--- config.mk ---
export PLATFORM = asap7
export DESIGN_NAME = wb_stage_grf
export DESIGN_NICKNAME = d
export VERILOG_FILES = /design/src/rtl/wb_stage_grf.sv
export SDC_FILE = /design/constraint.sdc
export NUM_CORES = 2
export LEC_CHECK = 0
export CAP_MARGIN = 5
export CORE_UTILIZATION = 45
export CORNER = BC
export CTS_CLUSTER_DIAMETER = 40
export DETAILED_ROUTE_END_ITERATION = 10
export DONT_BUFFER_PORTS = 1
export PLACE_DENSITY = 0.7
export SLEW_MARGIN = 20
export SYNTH_ARGS = -nofsm -noshare
export SYNTH_HDL_FRONTEND = slang
export SYNTH_SLANG_ARGS = --single-unit
export TNS_END_PERCENT = 50
--- constraint.sdc ---
# times in ps, capacitances in fF
create_clock -name clk -period 770 [get_ports clk]
set_input_delay 154 -clock clk [delete_from_list [all_inputs] [get_ports clk]]
set_output_delay 154 -clock clk [all_outputs]
set_load 1 [all_outputs]
--- src/rtl/wb_stage_grf.sv ---
// rtl/wb_stage_grf.sv - MIPS write-back stage with 32x32 register file and retire counter
//
// Decodes the latched W-stage instruction, selects the write-back value,
// commits it into the register file and serves two bypassed D-stage reads.
//
// Ports:
//   clk, reset                 clock, synchronous active-high reset
//   instr_W, pc_W              W-stage instruction (0 = bubble) and its PC
//   pcPlus8_W                  link value for jal
//   aluRes_W                   ALU result / load address (byte lane select)
//   extImm_W                   extended immediate (lui result)
//   dmData_W                   raw aligned data-memory word
//   hiloData_W                 HI/LO value for mfhi/mflo
//   rs_addr_D, rt_addr_D       D-stage read addresses
//   rs_data_D, rt_data_D       D-stage read data with write-through bypass
//   wb_we, wb_addr, wb_data    write-back triple for forwarding (zeroed when idle)
//   retire_cnt                 count of committed non-bubble instructions

module wb_stage_grf #(
   parameter logic [31:0] PC_RESET = 32'h0000_3000
) (
   input  logic        clk,
   input  logic        reset,
   input  logic [31:0] instr_W,
   input  logic [31:0] pc_W,
   input  logic [31:0] pcPlus8_W,
   input  logic [31:0] aluRes_W,
   input  logic [31:0] extImm_W,
   input  logic [31:0] dmData_W,
   input  logic [31:0] hiloData_W,
   input  logic [4:0]  rs_addr_D,
   input  logic [4:0]  rt_addr_D,
   output logic [31:0] rs_data_D,
   output logic [31:0] rt_data_D,
   output logic        wb_we,
   output logic [4:0]  wb_addr,
   output logic [31:0] wb_data,
   output logic [31:0] retire_cnt
);

   localparam logic [5:0] OP_SPECIAL = 6'b000000;
   localparam logic [5:0] OP_JAL     = 6'b000011;
   localparam logic [5:0] OP_ADDI    = 6'b001000;
   localparam logic [5:0] OP_ANDI    = 6'b001100;
   localparam logic [5:0] OP_ORI     = 6'b001101;
   localparam logic [5:0] OP_LUI     = 6'b001111;
   localparam logic [5:0] OP_LB      = 6'b100000;
   localparam logic [5:0] OP_LH      = 6'b100001;
   localparam logic [5:0] OP_LW      = 6'b100011;

   localparam logic [5:0] FN_MFHI    = 6'b010000;
   localparam logic [5:0] FN_MFLO    = 6'b010010;
   localparam logic [5:0] FN_ADD     = 6'b100000;
   localparam logic [5:0] FN_SUB     = 6'b100010;
   localparam logic [5:0] FN_AND     = 6'b100100;
   localparam logic [5:0] FN_OR      = 6'b100101;
   localparam logic [5:0] FN_SLT     = 6'b101010;
   localparam logic [5:0] FN_SLTU    = 6'b101011;

   logic [5:0]  op;
   logic [5:0]  funct;
   logic [4:0]  rt;
   logic [4:0]  rd;

   assign op    = instr_W[31:26];
   assign funct = instr_W[5:0];
   assign rt    = instr_W[20:16];
   assign rd    = instr_W[15:11];

   // PC, rs field and shamt are not needed for write-back; folded here so
   // they are visibly consumed.
   logic unused_ok;
   assign unused_ok = ^{pc_W, PC_RESET, instr_W[25:21], instr_W[10:6]};

   // Little-endian lane extraction for sub-word loads
   logic [7:0]  lb_byte;
   logic [15:0] lh_half;

   always_comb begin
      lb_byte = dmData_W[7:0];
      case (aluRes_W[1:0])
         2'd0: lb_byte = dmData_W[7:0];
         2'd1: lb_byte = dmData_W[15:8];
         2'd2: lb_byte = dmData_W[23:16];
         2'd3: lb_byte = dmData_W[31:24];
         default: lb_byte = dmData_W[7:0];
      endcase
      lh_half = aluRes_W[1] ? dmData_W[31:16] : dmData_W[15:0];
   end

   logic        dec_we;
   logic [4:0]  dec_dst;
   logic [31:0] dec_data;

   always_comb begin
      dec_we   = 1'b0;
      dec_dst  = 5'd0;
      dec_data = 32'd0;
      case (op)
         OP_SPECIAL: begin
            case (funct)
               FN_ADD, FN_SUB, FN_AND, FN_OR, FN_SLT, FN_SLTU: begin
                  dec_we   = 1'b1;
                  dec_dst  = rd;
                  dec_data = aluRes_W;
               end
               FN_MFHI, FN_MFLO: begin
                  dec_we   = 1'b1;
                  dec_dst  = rd;
                  dec_data = hiloData_W;
               end
               default: ;
            endcase
         end
         OP_ADDI, OP_ANDI, OP_ORI: begin
            dec_we   = 1'b1;
            dec_dst  = rt;
            dec_data = aluRes_W;
         end
         OP_LUI: begin
            dec_we   = 1'b1;
            dec_dst  = rt;
            dec_data = extImm_W;
         end
         OP_LW: begin
            dec_we   = 1'b1;
            dec_dst  = rt;
            dec_data = dmData_W;
         end
         OP_LH: begin
            dec_we   = 1'b1;
            dec_dst  = rt;
            dec_data = {{16{lh_half[15]}}, lh_half};
         end
         OP_LB: begin
            dec_we   = 1'b1;
            dec_dst  = rt;
            dec_data = {{24{lb_byte[7]}}, lb_byte};
         end
         OP_JAL: begin
            dec_we   = 1'b1;
            dec_dst  = 5'd31;
            dec_data = pcPlus8_W;
         end
         default: ;
      endcase
   end

   // Writes to $0 are dropped here so forwarding logic never sees them
   assign wb_we   = dec_we && (dec_dst != 5'd0);
   assign wb_addr = wb_we ? dec_dst  : 5'd0;
   assign wb_data = wb_we ? dec_data : 32'd0;

   // Entry 0 is never written; reads of $0 are forced to zero below
   logic [31:0] regs [0:31];

   always_ff @(posedge clk) begin
      if (reset) begin
         for (int i = 1; i < 32; i++) begin
            regs[i] <= 32'd0;
         end
      end else if (wb_we) begin
         regs[wb_addr] <= wb_data;
      end
   end

   always_comb begin
      rs_data_D = 32'd0;
      if (rs_addr_D != 5'd0) begin
         if (wb_we && (wb_addr == rs_addr_D)) begin
            rs_data_D = wb_data;
         end else begin
            rs_data_D = regs[rs_addr_D];
         end
      end
   end

   always_comb begin
      rt_data_D = 32'd0;
      if (rt_addr_D != 5'd0) begin
         if (wb_we && (wb_addr == rt_addr_D)) begin
            rt_data_D = wb_data;
         end else begin
            rt_data_D = regs[rt_addr_D];
         end
      end
   end

   always_ff @(posedge clk) begin
      if (reset) begin
         retire_cnt <= 32'd0;
      end else if (instr_W != 32'd0) begin
         retire_cnt <= retire_cnt + 32'd1;
      end
   end

endmodule
### Word-level counts from Yosys, hierarchy flattened

Memories as Yosys holds them, arrays and structs flattened.
Index checks and enable logic that the tools add are counted.

* output and inout bits: 134
* RAM bits: 1024
* memories kept: 1
* bits in registers: 32

Memories
* regs: words 32, bits a word 32, rd ports 2, clocked after Yosys merged registers in 0, wr ports 31, line 155 `logic [31:0] regs [0:31];`

* equality and inequality tests: 21
* multiplexer cells: 22
* reductions and logical operators: 16
* $add $sub $neg: 1

Operators with widths (count)
* 32-bit one-hot mux with 7 select lines: 1
* 32-bit 2-to-1 mux: 6
* 32-bit one-hot mux with 2 select lines: 1
* 6-bit equality test, second input constant: 9
* 32-bit by 1-bit adder with 32-bit output, second input constant: 1
* 8-bit one-hot mux with 4 select lines: 1
* 32-bit nonzero test: 1
* 32-bit OR reduction: 1
* 6-bit by 4-bit equality test with 1-bit output, second input constant: 4
* 16-bit 2-to-1 mux: 1
* 8-bit OR reduction: 2
* 5-bit 2-to-1 mux: 3
* 5-bit one-hot mux with 3 select lines: 1
* 5-bit nonzero test: 3
* 6-bit by 5-bit equality test with 1-bit output, second input constant: 2
* 5-bit equality test: 2
* 1-bit 2-to-1 mux: 7
* 7-bit OR reduction: 1
* 6-bit by 2-bit equality test with 1-bit output, second input constant: 1
* 6-bit logical NOT: 1
* 6-bit OR reduction: 1
* 2-bit equality test, second input constant: 2
* 1-bit logical AND: 3
* 3-bit OR reduction: 1
* other kinds (4): 4

### Logic depth before layout (Yosys ltp)

* depth in word-level cells: 11
* depth in mapped cells: 13

### Least setup slack after synthesis

Ideal clock, no wire load.

* path type: input-to-output
* start point: in instr_W[4]
* end point: out rt_data_D[10]
* slack: 203.7 ps
* stages: 10
* path buffers: 2
* required time: 616.0 ps
* arrival time: 412.3 ps
* path through: BUFx3 -> OR5x1 -> OAI21x1 -> OA21x2 -> AOI221x1 -> AND5x2 -> OR4x1 -> BUFx3 -> OA211x2 -> AO21x1

* cells in the longest elaborated chain, start to end: 11
* elaborated cells between the ends (all ways): 25
* classes of those cells: 9 x eq/ne; 10 x mux; 6 x reduce/logical

RTL lines
* from (decl): line 24 `input logic [31:0] instr_W,`
* 6-bit by 5-bit equality test with 1-bit output / 6-bit equality test (equally long branches): line 101 `case (funct)`
* 8-bit OR reduction (no line)
* 5-bit 2-to-1 mux: line 101
* 5-bit one-hot mux with 3 select lines: line 99 `case (op)`
* 5-bit nonzero test: line 150 `assign wb_we = dec_we && (dec_dst != 5'd0);`
* 1-bit logical AND: line 150
* 5-bit 2-to-1 mux: line 151 `assign wb_addr = wb_we ? dec_dst : 5'd0;`
* 5-bit equality test: line 181 `if (wb_we && (wb_addr == rt_addr_D)) begin`
* 1-bit logical AND: line 181
* 32-bit 2-to-1 mux *: line 181
* 32-bit 2-to-1 mux *: line 180 `if (rt_addr_D != 5'd0) begin`
* to (decl): line 34 `output logic [31:0] rt_data_D,`

Every way passes the cells marked *; elsewhere a longest branch is shown, timed or not.

### Worst setup path after layout

* start point: in rs_addr_D[1]
* end point: out rs_data_D[14]

* cells in the longest elaborated chain, start to end: 4
* elaborated cells between the ends (all ways): 6
* classes of those cells: 1 x eq/ne; 2 x mux; 2 x reduce/logical; 1 x memory

RTL lines
* from (decl): line 31 `input logic [4:0] rs_addr_D,`
* parallel branches: the longest is 3 deep, another holds memory 32 x 32 bit
* 32-bit 2-to-1 mux *: line 169 `if (rs_addr_D != 5'd0) begin`
* to (decl): line 33 `output logic [31:0] rs_data_D,`

Every way passes the cells marked *.

==> reports/metrics.yaml <==
clocking:
  htree_levels: 2
  worstSkewPairLatency_ps: 81
  clockBufferDepth: 3
  cts_tree: "built"
  cts_root_buf: "BUFx16f"
  cts.reportedPaths.clkPinSlew_ps: 13
  cts_buffers: 54
  cts.sinks: 1024
place:
  port_buffers: 0
  placed_area_um2: 907
  gp_congestion: 0.638
  place.detailed.hpwl_um: 19400
run_status:
  violations: "slew limit"
  status: "finished, violations left"
sta:
  hold_viol_final: 0
  worstMarginPinSlew_ps: 371
  slew_violations: 129
  skew_ps: 5.87
  slew_headroom: -0.158
  fin_setup_tns_ps: 0
  fmax_mhz: 1310
  setup_violations: 0
  min_period_ps: 763
  post-route-period-util: 0.991
die:
  initial_core_util: 0.454
  dieArea_um2: 2270
  fp.coreArea_um2: 2070
  pin_count: 370
  num_rows: 168
  fp.dieH_um: 47.7
  die_w_um: 47.7
worst_setup_path:
  cp.arrival_ps: 609
  required_ps: 616
  cp_max_fo: 105
  start_kind: "input pin"
  crit_type: "input pin to output port"
  cp-end-kind: "output port"
pwr:
  powerDensity_nw_per_um2: 4750
  vdd_drop_max_mv: 2.44
  p_leak_nw: 656
synth:
  synth_flop_cell: "DFFHQNx1"
  synth.top_cell.area_share: 0.318
  synth_fa_ha_area_frac: 0
  synth-seq-cells: 1024
  synth-seq-area-share: 0.318
  netlist_area_um2: 939
  synth.avg_cell_area_um2: 0.119
  synth_compound_area_frac: 0.339
  synth_cell_types: 36
  synth_comb_area_leader: "compound AO/OA/AOI/OAI gates"
  synth_fp_nets: 8140
  synth-xor-area-share: 0.00342
  synth-simple-area-share: 0.237
  synth_top_area_cell: "DFFHQNx1"
  synth-async-reset-ratio: 0
  synthCells: 7904
  yosys_warnings: 2
  ys_top_cells_by_area: "DFFHQNx1, OAI21x1, OA211x2"
finish:
  diodes: 0
  syn_to_final_growth_pct: 0.598
  multi_input_area_um2: 544
  nNetsFinal: 7534
  final_common_cell: "OR3x1"
  regArea_um2: 299
  final_cell_area_um2: 944
  drive_gt1_frac: 0.246
  layout_common_cells: "OR3x1, OAI21x1, DFFHQNx1"
  fillers: 9836
route:
  vias: 79600
  drt-m2-wl_um: 9220
  wl_per_cell_um: 4.22
  drc_errors: 0
  wl_m3_um: 15500
  wl_m4_um: 6060
  drt_iter0_drc: 2428
  routed_wl_um: 32700
  top_layer: "M7"
  firstDrtPassIters: 6
  viasPerCell: 10.3
  ant_nets: 0
grt:
  grt_pass1_wl_um: 43900
  grt_max_degree: 294
  grt_pass1_vias: 64300
  gr-total-overflow: 0
  grtUsageTotal: 0.162
worst_hold_path:
  holdCritPathClass: "flop to flop"
flow_run:
  drv_cap: 0
==> registers in the layout (all words and copies together) (netlist names) <==
register / cells
retire_cnt: 32
regs: 992
==> timing repair <==
action	in CTS	in global routing
setup buffers	0	1
hold buffers	0	0
setup endpoints to repair	0	32
gates resized for setup	0	2
==> power by group <==
part           leakage, nW  total [mW]  switching, mW  internal [mW]
Sequential             169        2.01        0.00170           2.00
Combinational          459       0.648          0.362          0.286
Clock                 28.8        1.83          0.757           1.07
Total                  656        4.48           1.12           3.36
==> layout make-up <==
cell class	count	share of cell area
multi-input cells	5350	0.576
flip-flops and latches	1024	0.316
repair buffers	208	0.0328
inverters	660	0.0313
clock buffers	82	0.0293
well taps	421	0.0130
clock inverters	10	0.00122
==> synthesized netlist by cell type (30+ instances only) <==
cell type and n:
DFFHQNx1 1024, OAI21x1 1037, OA211x2 968, AO21x1 324, OR4x1 77, OR3x1 1151
OR2x2 35, AND3x1 146, INVx2 32, NAND2x2 30, INVx1 627, AND2x2 39
BUFx2 718, BUFx3 125, OA21x2 351, NAND2x1 902, AO32x1 72, NOR2x1 68
AO22x1 55
==> per-stage QoR <==
step	instances	worst slack, ps	hold WS [ps]	total power, mW	util
floorplan	7904	204	41.8	2.60	-
global placement	7637	55.3	42.4	2.68	0.438
detailed placement	7639	11.0	42.6	2.68	0.438
CTS	7731	31.7	43.2	4.44	0.452
global route	7755	-2.99	43.8	4.52	0.456
finish	7755	7.03	43.0	4.48	0.456
==> final timing paths <==
kind	from	end	slack [ps]	cells past startpoint
worst max-delay path	rs_addr_D[1]	rs_data_D[14]	7	11
worst min-delay path	regs[6][25]	regs[6][25]	43	2
worst max register to register	retire_cnt[13]	retire_cnt[31]	483	7
worst min register to register	regs[6][25]	regs[6][25]	43	2
==> per-layer routing <==
metal  GRT usage  up-vias
M1             -    26600
M2         0.337    43100
M3         0.331     8676
M4        0.0681     1090
M5        0.0526       52
M6       0.00266       14
M7       0.00209        -
==> cells by family (layout without fill, tap and decap cells) <==
group,after synthesis,in the layout
AND/OR/NAND/NOR,2492,2492
buffers and inverters,1530,960
XOR/XNOR,20,20
AO/OA/AOI/OAI,2838,2838
flip-flops,1024,1024
==> worst max-delay path, cell delays in order <==
cell,delay (ps)
BUFx24,18
BUFx16f,27
BUFx24,39
BUFx24,33
BUFx16f,21
OA211x2,77
OR3x1,22
AND3x1,14
OR3x1,25
AND3x1,20
AO21x1,28
(Power assumes the default switching activity.)
